The PDK used here is IHP SG13G2 with a modified .lib file: the timing, capacitance and power values were changed, while the .lef, .gds and wire RC files are unchanged. All results below are for the modified .lib, and differ from what the original PDK gives.

**config.mk**
```make
export PLATFORM = ihp-sg13g2
export DESIGN_NAME = fifo_uart_tx
export DESIGN_NICKNAME = d
export VERILOG_FILES = /design/src/rtl/fifo_uart_tx.sv
export SDC_FILE = /design/constraint.sdc
export NUM_CORES = 1
export LEC_CHECK = 0
export BUFFER_PORTS_ARGS = -buffer_cell sg13g2_buf_2
export CORE_MARGIN = 22
export CORE_UTILIZATION = 38
export CTS_CLUSTER_SIZE = 4
export DETAILED_ROUTE_END_ITERATION = 8
export GPL_ROUTABILITY_DRIVEN = 1
export HOLD_SLACK_MARGIN = 0.02
export LIB_FILES = /design/modified/sg13g2_stdcell_typ_1p20V_25C.lib
export PLACE_DENSITY = 0.54
export SYNTH_ARGS = -nofsm -noshare
export SYNTH_HDL_FRONTEND = slang
export SYNTH_SLANG_ARGS = --single-unit
export TNS_END_PERCENT = 100
```
**constraint.sdc**
```tcl
create_clock -name clk -period 1.8 [get_ports clk]
set_input_delay 0.36 -clock clk [delete_from_list [all_inputs] [get_ports clk]]
set_output_delay 0.36 -clock clk [all_outputs]
set_load 0.01 [all_outputs]
```
**src/rtl/fifo_uart_tx.sv**
```systemverilog
// -----------------------------------------------------------------------------
// fifo_uart_tx
//
// Drain stage for the byte FIFO. Pops one word at a time through the FIFO
// read port and serialises it onto a UART-style line: one start bit (0),
// DATA_WIDTH data bits LSB first, one stop bit (1), no parity.
//
// Parameters:
//   DATA_WIDTH   - FIFO word width and number of data bits per frame
//   CLKS_PER_BIT - clk cycles per serial bit (2 or more)
//
// Ports:
//   clk          - system clock, rising edge
//   reset        - asynchronous active-low reset
//   enable       - permits starting new frames (checked in IDLE only)
//   fifo_data    - FIFO read data, valid the cycle after fifo_en_read
//   fifo_empty   - FIFO empty flag (checked in IDLE only)
//   fifo_en_read - FIFO read strobe, one-cycle pulse per byte
//   tx           - serial line, idles high
//   busy         - high whenever the engine is not idle
//   frame_done   - one-cycle pulse on the last clk of the stop bit
//
// Sequence per byte: IDLE -> REQ (read strobe) -> LOAD (capture word)
// -> START -> DATA x DATA_WIDTH -> STOP -> IDLE. All outputs are registered,
// so each one is assigned on the transition into the state it belongs to.
// -----------------------------------------------------------------------------
module fifo_uart_tx #(
    parameter int DATA_WIDTH   = 8,
    parameter int CLKS_PER_BIT = 16
) (
    input  logic                  clk,
    input  logic                  reset,
    input  logic                  enable,
    input  logic [DATA_WIDTH-1:0] fifo_data,
    input  logic                  fifo_empty,
    output logic                  fifo_en_read,
    output logic                  tx,
    output logic                  busy,
    output logic                  frame_done
);

    localparam int BAUD_W = (CLKS_PER_BIT > 1) ? $clog2(CLKS_PER_BIT) : 1;
    localparam int BIT_W  = (DATA_WIDTH > 1) ? $clog2(DATA_WIDTH) : 1;

    localparam logic [BAUD_W-1:0] BAUD_LAST = BAUD_W'(CLKS_PER_BIT - 1);
    localparam logic [BAUD_W-1:0] BAUD_PRE  = BAUD_W'(CLKS_PER_BIT - 2);
    localparam logic [BAUD_W-1:0] BAUD_ONE  = BAUD_W'(1);
    localparam logic [BIT_W-1:0]  BIT_LAST  = BIT_W'(DATA_WIDTH - 1);
    localparam logic [BIT_W-1:0]  BIT_ONE   = BIT_W'(1);

    typedef enum logic [2:0] {
        IDLE  = 3'd0,
        REQ   = 3'd1,
        LOAD  = 3'd2,
        START = 3'd3,
        DATA  = 3'd4,
        STOP  = 3'd5
    } state_t;

    state_t                  state_r;
    logic [BAUD_W-1:0]       baud_r;
    logic [BIT_W-1:0]        bit_r;
    logic [DATA_WIDTH-1:0]   shift_r;
    logic [DATA_WIDTH-1:0]   shift_next_s;

    // Next shift-register contents: shift right, zero enters at the MSB.
    assign shift_next_s = shift_r >> 1;

    // Frame sequencer: state, baud/bit counters, shift register and all outputs.
    always_ff @(posedge clk or negedge reset) begin
        if (!reset) begin
            state_r      <= IDLE;
            baud_r       <= '0;
            bit_r        <= '0;
            shift_r      <= '0;
            fifo_en_read <= 1'b0;
            tx           <= 1'b1;
            busy         <= 1'b0;
            frame_done   <= 1'b0;
        end else begin
            case (state_r)
                IDLE: begin
                    tx         <= 1'b1;
                    frame_done <= 1'b0;
                    baud_r     <= '0;
                    bit_r      <= '0;
                    if (enable && !fifo_empty) begin
                        state_r      <= REQ;
                        fifo_en_read <= 1'b1;
                        busy         <= 1'b1;
                    end else begin
                        fifo_en_read <= 1'b0;
                        busy         <= 1'b0;
                    end
                end

                REQ: begin
                    // Strobe is high for exactly the REQ cycle.
                    fifo_en_read <= 1'b0;
                    state_r      <= LOAD;
                end

                LOAD: begin
                    // Registered FIFO read: data is valid now, one cycle after REQ.
                    shift_r <= fifo_data;
                    baud_r  <= '0;
                    tx      <= 1'b0;
                    state_r <= START;
                end

                START: begin
                    if (baud_r == BAUD_LAST) begin
                        baud_r  <= '0;
                        bit_r   <= '0;
                        tx      <= shift_r[0];
                        state_r <= DATA;
                    end else begin
                        baud_r  <= baud_r + BAUD_ONE;
                    end
                end

                DATA: begin
                    if (baud_r == BAUD_LAST) begin
                        baud_r  <= '0;
                        shift_r <= shift_next_s;
                        if (bit_r == BIT_LAST) begin
                            bit_r   <= '0;
                            tx      <= 1'b1;
                            state_r <= STOP;
                        end else begin
                            bit_r   <= bit_r + BIT_ONE;
                            tx      <= shift_next_s[0];
                        end
                    end else begin
                        baud_r  <= baud_r + BAUD_ONE;
                    end
                end

                STOP: begin
                    if (baud_r == BAUD_LAST) begin
                        baud_r     <= '0;
                        busy       <= 1'b0;
                        frame_done <= 1'b0;
                        state_r    <= IDLE;
                    end else begin
                        baud_r     <= baud_r + BAUD_ONE;
                        // Registered pulse: raise it one cycle early so it
                        // lands on the final stop-bit cycle.
                        frame_done <= (baud_r == BAUD_PRE);
                    end
                end

                default: begin
                    state_r      <= IDLE;
                    baud_r       <= '0;
                    bit_r        <= '0;
                    shift_r      <= '0;
                    fifo_en_read <= 1'b0;
                    tx           <= 1'b1;
                    busy         <= 1'b0;
                    frame_done   <= 1'b0;
                end
            endcase
        end
    end

endmodule

```
**ihp-sg13g2_excerpts/config.mk**
```make
# Excerpt of ihp-sg13g2/config.mk
# The design's config.mk overrides what is set with ?=.
export DONT_USE_CELLS += \
sg13g2_lgcp_1 \
sg13g2_sighold \
sg13g2_slgcp_1 \
sg13g2_dfrbp_2
export IO_PLACER_V ?= Metal2
export IO_PLACER_H ?= Metal3
export CORE_MARGIN ?= 17.5
export PLACE_DENSITY ?= 0.65
export MIN_ROUTING_LAYER    ?= Metal2
export MAX_ROUTING_LAYER    ?= Metal5
```
**ihp-sg13g2_excerpts/tech.lef**
```lef
# Excerpt of ihp-sg13g2/lef/sg13g2_tech.lef
LAYER Metal2
  TYPE ROUTING ;
  DIRECTION VERTICAL ;
  PITCH 0.48 ;
  WIDTH 0.20 ;
END Metal2
LAYER Metal3
  TYPE ROUTING ;
  DIRECTION HORIZONTAL ;
  PITCH 0.42 ;
  WIDTH 0.20 ;
END Metal3
LAYER Metal4
  TYPE ROUTING ;
  DIRECTION VERTICAL ;
  PITCH 0.48 ;
  WIDTH 0.20 ;
END Metal4
LAYER Metal5
  TYPE ROUTING ;
  DIRECTION HORIZONTAL ;
  PITCH 0.42 ;
  WIDTH 0.20 ;
END Metal5
# Excerpt of ihp-sg13g2/lef/sg13g2_stdcell.lef
SITE CoreSite
  CLASS CORE ;
  SIZE 0.48 BY 3.78 ;
END CoreSite
```
**ihp-sg13g2_excerpts/setRC.tcl**
```tcl
# Excerpt of ihp-sg13g2/setRC.tcl
# kohm/um and pF/um, for estimates until the routed wires are extracted.
set_layer_rc -layer Metal2 -resistance 2.53519E-03 -capacitance 1.69121E-04
set_layer_rc -layer Metal3 -resistance 1.54329E-03 -capacitance 1.82832E-04
set_layer_rc -layer Metal4 -resistance 6.31424E-04 -capacitance 1.66454E-04
set_layer_rc -layer Metal5 -resistance 6.84051E-04 -capacitance 8.57431E-05
set_wire_rc -signal -resistance 2.07259E-03 -capacitance 1.73072E-04
set_wire_rc -clock -resistance 2.48603E-03 -capacitance 1.44812E-04
```
**ihp-sg13g2_excerpts/modified/cells.lib**
```liberty
/* modified .lib (not the original values) */
/* An excerpt, not the whole library; the values are the modified ones that the flow read. Cells:
   for some kinds of gate, the type with the most instances after synthesis of the first run. Some
   cells of the worst setup path after synthesis of the first run are included. Some of that path's
   arcs have their delay table, with only the index points near the path's slews and loads. Of an
   arc's conditions, only those that set its delay on the path are kept. Further tables are
   examples, with their first few index points only. Everything else is left out. */
/* /design/modified/sg13g2_stdcell_typ_1p20V_25C.lib (modified) */
library (sg13g2_stdcell_typ_1p20V_25C) {
  delay_model : table_lookup;
  capacitive_load_unit (1,pf);
  leakage_power_unit : "1pW";
  time_unit : "1ns";
  voltage_unit : "1V";
  input_threshold_pct_fall : 50;
  input_threshold_pct_rise : 50;
  nom_voltage : 1.2;
  output_threshold_pct_fall : 50;
  output_threshold_pct_rise : 50;
  slew_lower_threshold_pct_fall : 20;
  slew_lower_threshold_pct_rise : 20;
  slew_upper_threshold_pct_fall : 80;
  slew_upper_threshold_pct_rise : 80;
  power_lut_template (POWER_7x7ds1) {
    variable_1 : input_transition_time;
    variable_2 : total_output_net_capacitance;
  }
  lu_table_template (TIMING_DELAY_7x7ds1) {
    variable_1 : input_net_transition;
    variable_2 : total_output_net_capacitance;
  }
  power_lut_template (passive_POWER_7x1ds1) {
    variable_1 : input_transition_time;
  }
  cell (sg13g2_a21o_1) {
    area : 12.7008;
    pin (X) {
      direction : "output";
      function : "((A1*A2)+B1)";
      timing () {
        related_pin : "A2";
        timing_sense : positive_unate;
        timing_type : combinational;
        when : "!B1";
        cell_fall (TIMING_DELAY_7x7ds1) {
          index_1 ("0.0186, 0.0966, 0.174");
          index_2 ("0.001, 0.0234");
          values ( \
            "0.146807, 0.240948", \
            "0.192434, 0.287535", \
            "0.224187, 0.321298" \
          );
        }
      }
    }
    pin (A1) {
      direction : "input";
      capacitance : 0.00230994;
    }
    pin (A2) {
      direction : "input";
      capacitance : 0.00238624;
    }
    pin (B1) {
      direction : "input";
      capacitance : 0.00223689;
    }
  }
  cell (sg13g2_a22oi_1) {
    area : 10.8486;
    cell_leakage_power : 62.4893;
    pin (Y) {
      direction : "output";
      function : "!((A1*A2)+(B1*B2))";
    }
    pin (A1) {
      direction : "input";
      capacitance : 0.00263807;
    }
    pin (A2) {
      direction : "input";
      capacitance : 0.00263134;
    }
    pin (B1) {
      direction : "input";
      capacitance : 0.00258219;
    }
    pin (B2) {
      direction : "input";
      capacitance : 0.00256308;
    }
  }
  cell (sg13g2_and2_1) {
    area : 9.072;
    cell_leakage_power : 52.2918;
    pin (X) {
      direction : "output";
      function : "(A*B)";
    }
    pin (A) {
      direction : "input";
      capacitance : 0.00185607;
    }
    pin (B) {
      direction : "input";
      capacitance : 0.00185137;
    }
  }
  cell (sg13g2_and4_1) {
    area : 14.5152;
    pin (X) {
      direction : "output";
      function : "(A*B*C*D)";
      timing () {
        related_pin : "C";
        timing_sense : positive_unate;
        timing_type : combinational;
        cell_rise (TIMING_DELAY_7x7ds1) {
          index_1 ("0.0966, 0.174, 0.3294");
          index_2 ("0.001, 0.0234");
          values ( \
            "0.239418, 0.361334", \
            "0.270919, 0.394511", \
            "0.320515, 0.448718" \
          );
        }
      }
    }
    pin (A) {
      direction : "input";
      capacitance : 0.00172993;
    }
    pin (B) {
      direction : "input";
      capacitance : 0.00182193;
    }
    pin (C) {
      direction : "input";
      capacitance : 0.00181857;
    }
    pin (D) {
      direction : "input";
      capacitance : 0.00182438;
    }
  }
  cell (sg13g2_buf_1) {
    area : 7.2576;
    cell_leakage_power : 56.2617;
    pin (X) {
      direction : "output";
      function : "A";
    }
    pin (A) {
      direction : "input";
      capacitance : 0.00235393;
    }
  }
  cell (sg13g2_buf_4) {
    area : 14.5152;
    pin (X) {
      direction : "output";
      function : "A";
      timing () {
        related_pin : "A";
        timing_sense : positive_unate;
        timing_type : combinational;
        cell_rise (TIMING_DELAY_7x7ds1) {
          index_1 ("0.0186, 0.0966");
          index_2 ("0.001, 0.0936");
          values ( \
            "0.0736972, 0.152331", \
            "0.117064, 0.196928" \
          );
        }
      }
    }
    pin (A) {
      direction : "input";
      capacitance : 0.00385024;
    }
  }
  cell (sg13g2_dfrbpq_1) {
    area : 48.9888;
    cell_leakage_power : 229.732;
    pin (Q) {
      direction : "output";
      function : "IQ";
      timing () {
        related_pin : "CLK";
        timing_sense : non_unate;
        timing_type : rising_edge;
        cell_rise (TIMING_DELAY_7x7ds1) {
          index_1 ("0.0186, 0.0966");
          index_2 ("0.001, 0.0234");
          values ( \
            "0.26573, 0.376645", \
            "0.329601, 0.441493" \
          );
        }
      }
    }
    pin (CLK) {
      direction : "input";
      capacitance : 0.00246502;
      internal_power () {
        rise_power (passive_POWER_7x1ds1) {
          index_1 ("0.0186, 0.0966, 0.174");
          values ( \
            "0.00662808, 0.0063963, 0.00641214" \
          );
        }
      }
    }
    pin (D) {
      direction : "input";
      capacitance : 0.00126346;
    }
    pin (RESET_B) {
      direction : "input";
      capacitance : 0.00452713;
    }
    ff (IQ,IQN) {
      clear : "RESET_B'";
      clocked_on : "CLK";
      next_state : "D";
    }
  }
  cell (sg13g2_inv_1) {
    area : 5.4432;
    cell_leakage_power : 41.5821;
    pin (Y) {
      direction : "output";
      function : "!(A)";
      timing () {
        related_pin : "A";
        timing_sense : negative_unate;
        timing_type : combinational;
        cell_rise (TIMING_DELAY_7x7ds1) {
          index_1 ("0.0186, 0.0966");
          index_2 ("0.001, 0.0234, 0.039");
          values ( \
            "0.0392786, 0.162153, 0.244742", \
            "0.0760818, 0.243294, 0.329173" \
          );
        }
      }
    }
    pin (A) {
      direction : "input";
      capacitance : 0.00266673;
    }
  }
  cell (sg13g2_mux2_1) {
    area : 18.144;
    cell_leakage_power : 150.267;
    pin (X) {
      direction : "output";
      function : "(!S*A0)+(S*A1)";
      timing () {
        related_pin : "A0";
        timing_sense : positive_unate;
        timing_type : combinational;
        cell_rise (TIMING_DELAY_7x7ds1) {
          index_1 ("0.0186, 0.0966");
          index_2 ("0.001, 0.0234");
          values ( \
            "0.107312, 0.203237", \
            "0.155551, 0.251927" \
          );
        }
      }
    }
    pin (A0) {
      direction : "input";
      capacitance : 0.00269713;
    }
    pin (A1) {
      direction : "input";
      capacitance : 0.00279807;
    }
    pin (S) {
      direction : "input";
      capacitance : 0.0048988;
    }
  }
  cell (sg13g2_nand3_1) {
    area : 9.072;
    cell_leakage_power : 58.4138;
    pin (Y) {
      direction : "output";
      function : "!(A*B*C)";
      timing () {
        related_pin : "C";
        timing_sense : negative_unate;
        timing_type : combinational;
        cell_fall (TIMING_DELAY_7x7ds1) {
          index_1 ("0.0186, 0.0966, 0.174");
          index_2 ("0.001, 0.0234");
          values ( \
            "0.0908702, 0.306096", \
            "0.1318, 0.355783", \
            "0.158824, 0.397791" \
          );
        }
      }
      internal_power () {
        related_pin : "C";
        rise_power (POWER_7x7ds1) {
          index_1 ("0.0186, 0.0966, 0.174");
          index_2 ("0.001, 0.0234");
          values ( \
            "0.00197911, 0.00198914", \
            "0.00180045, 0.00189936", \
            "0.00185085, 0.00185189" \
          );
        }
      }
    }
    pin (A) {
      direction : "input";
      capacitance : 0.00279338;
    }
    pin (B) {
      direction : "input";
      capacitance : 0.00291921;
    }
    pin (C) {
      direction : "input";
      capacitance : 0.00288979;
    }
  }
  cell (sg13g2_nor2_1) {
    area : 7.2576;
    cell_leakage_power : 35.6571;
    pin (Y) {
      direction : "output";
      function : "!(A+B)";
      timing () {
        related_pin : "A";
        timing_sense : negative_unate;
        timing_type : combinational;
        cell_rise (TIMING_DELAY_7x7ds1) {
          index_1 ("0.0186, 0.0966");
          index_2 ("0.001, 0.0234, 0.039");
          values ( \
            "0.0566297, 0.233438, 0.35464", \
            "0.0885743, 0.275454, 0.397063" \
          );
        }
      }
    }
    pin (A) {
      direction : "input";
      capacitance : 0.00261498;
    }
    pin (B) {
      direction : "input";
      capacitance : 0.00251039;
    }
  }
  cell (sg13g2_o21ai_1) {
    area : 9.072;
    cell_leakage_power : 65.8528;
    pin (Y) {
      direction : "output";
      function : "!((A1+A2)*B1)";
      timing () {
        related_pin : "A1";
        timing_sense : negative_unate;
        timing_type : combinational;
        cell_rise (TIMING_DELAY_7x7ds1) {
          index_1 ("0.0186, 0.0966");
          index_2 ("0.001, 0.0234");
          values ( \
            "0.0949149, 0.31755", \
            "0.135395, 0.363565" \
          );
        }
      }
      internal_power () {
        related_pin : "B1";
        rise_power (POWER_7x7ds1) {
          index_1 ("0.0186, 0.0966");
          index_2 ("0.001, 0.0234, 0.039");
          values ( \
            "0.00119104, 0.00155222, 0.00154686", \
            "0.00108318, 0.00138622, 0.00141363" \
          );
        }
      }
    }
    pin (A1) {
      direction : "input";
      capacitance : 0.00249495;
    }
    pin (A2) {
      direction : "input";
      capacitance : 0.00247204;
    }
    pin (B1) {
      direction : "input";
      capacitance : 0.00237513;
    }
  }
  cell (sg13g2_or3_1) {
    area : 12.7008;
    cell_leakage_power : 56.0846;
    pin (X) {
      direction : "output";
      function : "(A+B+C)";
      timing () {
        related_pin : "A";
        timing_sense : positive_unate;
        timing_type : combinational;
        cell_rise (TIMING_DELAY_7x7ds1) {
          index_1 ("0.0186, 0.0966, 0.174");
          index_2 ("0.001, 0.0234");
          values ( \
            "0.0690753, 0.141451", \
            "0.112823, 0.18562", \
            "0.142566, 0.216532" \
          );
        }
      }
    }
    pin (A) {
      direction : "input";
      capacitance : 0.00243858;
    }
    pin (B) {
      direction : "input";
      capacitance : 0.00237597;
    }
    pin (C) {
      direction : "input";
      capacitance : 0.0022589;
    }
  }
  cell (sg13g2_xnor2_1) {
    area : 14.5152;
    cell_leakage_power : 75.9591;
    pin (Y) {
      direction : "output";
      function : "!(A^B)";
      timing () {
        related_pin : "A";
        timing_sense : non_unate;
        timing_type : combinational;
        cell_rise (TIMING_DELAY_7x7ds1) {
          index_1 ("0.0186, 0.0966, 0.174");
          index_2 ("0.001, 0.0234, 0.039");
          values ( \
            "0.0859458, 0.294536, 0.436628", \
            "0.129462, 0.345361, 0.488029", \
            "0.156495, 0.38926, 0.53316" \
          );
        }
      }
    }
    pin (A) {
      direction : "input";
      capacitance : 0.00404769;
    }
    pin (B) {
      direction : "input";
      capacitance : 0.00366358;
    }
  }
}
```
# results with the modified .lib
; Cells and area after synthesis of the first run, for the excerpt's cell types
[synth_cell_usage]
columns = cell, n, total_area_um2
row1 = o21ai_1, 32, 290.3
row2 = dfrbpq_1, 22, 1077.8
row3 = nand3_1, 15, 136.1
row4 = a22oi_1, 11, 119.3
row5 = nor2_1, 10, 72.6
row6 = a21o_1, 9, 114.3
row7 = buf_1, 6, 43.5
row8 = inv_1, 5, 27.2
row9 = and2_1, 3, 27.2
row10 = mux2_1, 2, 36.3
row11 = xnor2_1, 2, 29.0
row12 = and4_1, 1, 14.5
row13 = buf_4, 1, 14.5
row14 = or3_1, 1, 12.7
row15 = other types (12), 36, 350.2
row16 = all cells, 156, 2365.6

; Slew, load and delay along the worst setup path after synthesis of the first run
; OpenSTA, ideal clock, no wires.
[synth_path_start]
path_kind = register to register
launch_clock_arrival_ns = 0.0000
[synth_path_arcs]
columns = cell, pins, edges, input_transition_ns, output_load_pF, cell_delay_ns, out_arrival_ns
row1 = dfrbpq_1, CLK->Q, rise->rise, 0.0000, 0.0221, 0.3546, 0.3546
row2 = and4_1, C->X, rise->rise, 0.1666, 0.0040, 0.2845, 0.6391
row3 = buf_4, A->X, rise->rise, 0.0669, 0.0229, 0.1193, 0.7584
row4 = nand3_1, C->Y, rise->fall, 0.0433, 0.0074, 0.1656, 0.9240
row5 = a21o_1, A2->X, fall->fall, 0.1594, 0.0024, 0.2240, 1.1480
row6 = a21o_1, A2->X, fall->fall, 0.0408, 0.0013, 0.1609, 1.3089
[synth_capture]
arrival_time_ns = 1.3089
t_required_ns = 1.5914
slack_ns = 0.2824

# results with the modified .lib
==> results of run 1 <==
## flip-flops by register name, summed over array words and instances, names as in the netlist
signal	flops
tx	1
busy	1
frame_done	1
fifo_en_read	1
state_r	3
baud_r	4
bit_r	3
shift_r	8
## metal layers
| metal | global-route usage | vias to the layer above |
|---|---|---|
| Metal1 | - | 662 |
| Metal4 | 0.00215 | 0 |
| Metal2 | 0.108 | 567 |
| Metal5 | 0 | - |
| Metal3 | 0.0689 | 39 |
## how the worst min path moves through the flow
stage	slack, ps	start	to	depth (start not counted)
final	450	fifo_data[3]	shift_r[3]$_DFFE_PN0P_	3
after global routing	460	fifo_data[2]	shift_r[2]$_DFFE_PN0P_	3
after CTS	440	fifo_data[3]	shift_r[3]$_DFFE_PN0P_	3
after detailed placement	500	frame_done$_DFFE_PN0N_	frame_done$_DFFE_PN0N_	2
after global placement	490	fifo_en_read$_DFFE_PN0N_	fifo_en_read$_DFFE_PN0N_	2
after floorplan	470	shift_r[7]$_DFFE_PN0P_	shift_r[7]$_DFFE_PN0P_	2
## stage by stage
step | hold WS [ps] | util
after floorplan | 473 | -
after global placement | 494 | 0.438
after detailed placement | 505 | 0.438
after CTS | 444 | 0.452
after global routing | 460 | 0.454
final | 451 | 0.454
## report_power, final
group / switching (W) / internal, W
sequential: 0.00000374 / 0.000386
combinational: 0.0000118 / 0.0000121
clock: 0.000111 / 0.000108
## kinds of logic (layout without fill, tap and decap cells)
group | Yosys count | after routing
buffers and inverters | 15 | 54
DFF | 22 | 22
AOI/OAI and AO/OA | 60 | 60
and+or+nand+nor | 55 | 55
xor gates and xnor gates | 2 | 2
muxes | 2 | 2
## worst min-delay path: cells and delay by family
kind / cells / cell delay, ps
AO/OA/AOI/OAI: 2 / 170
buffers and inverters: 1 / 60
## cell usage in the layout (no fill, tap or decap), drive strengths merged
| master | count |
|---|---|
| xnor2 | 2 |
| nand3 | 15 |
| and4 | 1 |
| buf | 47 |
| nor4 | 1 |
| dfrbpq | 22 |
| nor2b | 4 |
| a21o | 9 |
| inv | 7 |
| and2 | 3 |
| nor2 | 10 |
| nand3b | 2 |
| mux2 | 2 |
| nand4 | 1 |
| a21oi | 5 |
| a22oi | 11 |
| nor3 | 5 |
| nand2b | 5 |
| nand2 | 7 |
| a221oi | 3 |
| o21ai | 32 |
| or3 | 1 |
## cell type report
type                            instances  share of cell area
Clock buffer                            5              0.0269
Clock inverter                          2             0.00403
Inverter                                5              0.0101
Multi-Input combinational cell        119               0.435
Sequential cell                        22               0.399
Timing Repair Buffer                   42               0.124
## repair_timing
item | 4_1_cts | 5_1_grt
setup endpoints to repair | 0 | 1
gates resized for setup | 0 | 0
setup buffers | 0 | 1
hold endpoints to repair | 0 | 0
==> run summary, run 1 <==
status -> finished clean
clk sink count -> 22
Mapped Cells -> 156
Compound-Gate Fraction of Synth Area -> 0.259
Via Count -> 1268
Tap Cells -> 0
simple-gate area share of the yosys netlist -> 0.210
multi-input logic area -> 0.00118 sq mm
max-fanout violation count -> 0
placed insts -> 187
final hold viol count -> 0
DRT antenna net count -> 0
slowest CP cell -> dfrbpq_1
antenna violations before repair -> 0
Seq/Total Area, Yosys -> 0.456
Avg Vias per Cell -> 6.50
FP Rows -> 20
synthesized area per cell -> 15.2 sq um
Net Count, Synth -> 168
setup slack after layout -> 120 ps
die height -> 123 microns
Top FF cell, synth -> dfrbpq_1
top layer in use -> Metal4
final setup fails -> 0
Initial Util -> 0.398
Horiz. Die Dim -> 123 microns
worst-skew pair later-pin latency -> 200 ps
R2R setup slack -> 120 ps
Crit path required time -> 1790 ps
CP bufs+invs -> 1
Worst Hold Class -> in -> reg
TritonCTS clock tree -> done
Yosys reg bits -> 22
Metal3 WL post-DR -> 2080 microns
post-synth top area cell -> dfrbpq_1
yosys warns -> 1
share of the synthesized area in the top cell type -> 0.456
grt ovf -> 0
post-synthesis xor/xnor area fraction -> 0.0123
Metal2 wire length -> 2520 microns
Synth area leaders -> dfrbpq_1, o21ai_1, nand3_1
largest family of logic cells by synthesized area -> compound AO/OA/AOI/OAI gates
top cells by count, synth -> o21ai_1, dfrbpq_1, nand3_1
die area -> 0.0151 sq mm
H-tree depth -> 2
Most Frequent Cell on Critical Path -> o21ai_1
Boundary Pins -> 16
design area -> 0.00270 sq mm
most frequent cell after synthesis -> o21ai_1
CP Class -> reg -> reg
Max Buffers Root-to-Sink -> 2
RSZ-0062 raised after global routing -> false
share of layout cells above drive strength 1 -> 0.123
largest net degree at the start of global routing -> 9
Area Overhead vs Synth -> 14.1%
Cell Area, Placed -> 0.00261 sq mm
Fin Clk Skew -> 3.04 ps
Setup crit end -> shift_r[0]$_DFFE_PN0P_
period utilisation layout -> 0.933
Critical Path Max Stage Delay -> 450 ps
Pre-antenna DRT Iters -> 4
root buffer cell -> buf_4
input/output buffers -> 15
mux contribution to synthesized area -> 0.0153
Pins Over Slew Limit -> 0
vias in the first global route -> 1257
kind of cell adding the most delay to the critical path -> compound AO/OA/AOI/OAI gates
CP max FO -> 8
Total Power -> 0.000632 W
WL final -> 4770 microns
DP HPWL -> 3580 microns
CP Launch Type -> flip-flop
RR Startpoint -> state_r[2]$_DFFE_PN0P_
total CTS buffers -> 5
hold buffer count at CTS -> 0
# nets final -> 207
Max IR drop VDD -> 1.60 mV
Synth cell types -> 26
Layout Cells excl Fill -> 195
crit path cell chain -> buf_2, nand2b_1, o21ai_1, a21o_1, o21ai_1
FMAX -> 0.595 GHz
global-route wire length before repair -> 7520 microns
Crit. path cell count -> 5
CP startpoint -> state_r[2]$_DFFE_PN0P_
fill count -> 373
DR WL/cell -> 24.4 microns
Reg2Reg Depth -> 5
Final Wtd Congestion -> 0.475
data arrival time of the worst path -> 1670 ps
Worst Setup End Kind -> flip-flop
leakage -> 114 nW
Iter 0 DRT Violations -> 74
drt drc -> 0
final setup TNS -> 0 ps
pre-CTS setup slack -> 174 ps
Netlist Area Pre-Place -> 0.00237 sq mm
pwr dens -> 234 mW/mm^2
DR WL Metal4 -> 164 microns
Final min period -> 1680 ps
max cap viols -> 0
antenna cells -> 0
Slew HR -> 0.831
Worst Max-Slew Pin Slew -> 424 ps
worst reg2reg endpoint -> shift_r[0]$_DFFE_PN0P_
Tot GR Track Use -> 0.0434
core area -> 0.00595 sq mm
clk slew on worst S/H paths -> 50 ps
Reg area -> 0.00108 sq mm
Power figures use the tool's default switching activity.
==> run 2, diff against run 1 <==
- CELL_PAD_IN_SITES_DETAIL_PLACEMENT: unset -> 1
- CELL_PAD_IN_SITES_GLOBAL_PLACEMENT: unset -> 1
- PLACE_DENSITY: 0.54 -> 0.67
- clock period: 1.8 -> 1.99 ns (I/O delays scaled with it)
# results with the modified .lib
==> run summary, run 2 (same netlist as run 1, synthesis figures left out) <==
root buffer cell -> buf_4
Metal2 Use GR -> 0.136
DRT antenna net count -> 0
hold buffer count at CTS -> 0
total CTS buffers -> 5
final hold viol count -> 0
FP Rows -> 20
Worst Hold Class -> in -> reg
Total Power -> 0.000570 W
# Post-CTS Setup Buffers -> 0
TritonCTS clock tree -> done
antenna violations before repair -> 0
Area Overhead vs Synth -> 13.2%
CP max FO -> 7
clk slew on worst S/H paths -> 50 ps
Max Buffers Root-to-Sink -> 2
Sw Share -> 0.198
core area -> 0.00595 sq mm
GR Util Metal4 -> 0
slowest CP cell -> dfrbpq_1
R2R setup slack -> 280 ps
CP bufs+invs -> 1
Final min period -> 1710 ps
Final Wtd Congestion -> 0.500
busiest grt layer -> Metal2
Worst Max-Slew Pin Slew -> 483 ps
post-CTS resize count -> 0
Tap Cells -> 0
most common cell after layout, fill and taps aside -> o21ai_1
Horiz. Die Dim -> 123 microns
leakage -> 107 nW
max cap viols -> 0
Pins Over Slew Limit -> 0
pwr dens -> 213 mW/mm^2
Avg Vias per Cell -> 6.73
Max IR drop VDD -> 7.29 mV
Slew HR -> 0.807
clk sink count -> 22
WL final -> 5340 microns
combinational power share -> 0.039
Initial Util -> 0.398
Crit path required time -> 1980 ps
Pre-antenna DRT Iters -> 4
final setup fails -> 0
drt drc -> 0
share of layout cells above drive strength 1 -> 0.126
Fin Clk Skew -> 3.68 ps
Hold WS -> 485 ps
max-fanout violation count -> 0
Tot GR Track Use -> 0.0503
H-tree depth -> 2
RSZ-0062 raised after global routing -> false
largest registers -> shift_r: 8 flops, baud_r: 4 flops
grt ovf -> 0
global-route wire length before repair -> 8700 microns
CP Class -> reg -> reg
data arrival time of the worst path -> 1700 ps
Boundary Pins -> 16
Worst Setup End Kind -> flip-flop
input/output buffers -> 15
crit path cell chain -> buf_1, nand2b_1, o21ai_1, a21o_1, o21ai_1
die height -> 123 microns
DR WL/cell -> 28.1 microns
Metal3 Track Usage GR -> 0.0736
largest reg by FF count -> shift_r
Most Frequent Cell on Critical Path -> o21ai_1
status -> finished clean
period utilisation layout -> 0.860
Int Pwr -> 0.000457 W
largest net degree at the start of global routing -> 9
Sw Pwr -> 0.000113 W
Via Count -> 1279
DP HPWL -> 4040 microns
sequential power share -> 0.619
commonest non-fill, non-tap cells in the layout -> o21ai_1, dfrbpq_1, buf_1
Largest register FFs -> 8
FMAX -> 0.584 GHz
worst-skew pair later-pin latency -> 200 ps
die area -> 0.0151 sq mm
CP Launch Type -> flip-flop
antenna cells -> 0
Clock power frac -> 0.343
kind of cell adding the most delay to the critical path -> compound AO/OA/AOI/OAI gates
final setup TNS -> 0 ps
vias in the first global route -> 1324
Critical Path Max Stage Delay -> 440 ps
Iter 0 DRT Violations -> 80
# nets final -> 202
run 2: cell types whose count changed in the layout (fill, tap and decap cells not counted):
| cell | change |
|---|---|
| buf_2 | -1 |
| buf_8 | +1 |
| buf_1 | -5 |
run 2: power groups by stage:
stage | clock network (W) | logic (W) | registers (W)
final | 0.000195 | 0.0000221 | 0.000353
after global routing | 0.000219 | 0.0000245 | 0.000353
after CTS | 0.000201 | 0.0000225 | 0.000353
after detailed placement | 0 | 0.0000223 | 0.000357
after global placement | 0 | 0.0000215 | 0.000356
after floorplan | 0 | 0.00000667 | 0.000355
run 2: path summary, 6_finish.rpt:
kind,start,endpoint,depth (start not counted)
setup / recovery,state_r[2]$_DFFE_PN0P_,shift_r[2]$_DFFE_PN0P_,5
hold / removal,fifo_data[4],shift_r[4]$_DFFE_PN0P_,3
setup reg to reg,state_r[2]$_DFFE_PN0P_,shift_r[2]$_DFFE_PN0P_,5
hold reg to reg,frame_done$_DFFE_PN0N_,frame_done$_DFFE_PN0N_,2
max in group asynchronous,reset,baud_r[3]$_DFFE_PN0N_,2
min in group asynchronous,reset,shift_r[3]$_DFFE_PN0P_,1
run 2: layout make-up:
| class | instances | area [sq um] |
|---|---|---|
| flip-flops and latches | 22 | 1080 |
| clock inverters | 2 | 10.9 |
| clock buffers | 5 | 72.6 |
| repair buffers | 37 | 314 |
| fillers | 435 | 3270 |
| inverters | 5 | 27.2 |
| multi-input cells | 119 | 1180 |
run 2: per-stage QoR:
step	cells	setup slack [ps]	cell area, sq um	util
3_3_place_gp	183	326	2590	0.436
6_report	190	279	2680	0.450
2_1_floorplan	156	472	2370	-
4_1_cts	190	284	2680	0.450
5_1_grt	190	35.7	2680	0.450
3_5_place_dp	183	315	2590	0.436
run 2: worst reg2reg max path: cells and delay by family (launching register included):
family / cells / stage delay (ps)
buf+inv: 1 / 190
flops: 1 / 440
compound gates: 3 / 530
simple gates: 1 / 340
run 2: metal layers:
metal,wire [microns],part of all wire,up-vias
Metal1,-,-,654
Metal2,3010,0.56,605
Metal3,2250,0.42,20
Metal4,70,0.013,0
Metal5,0,0,-
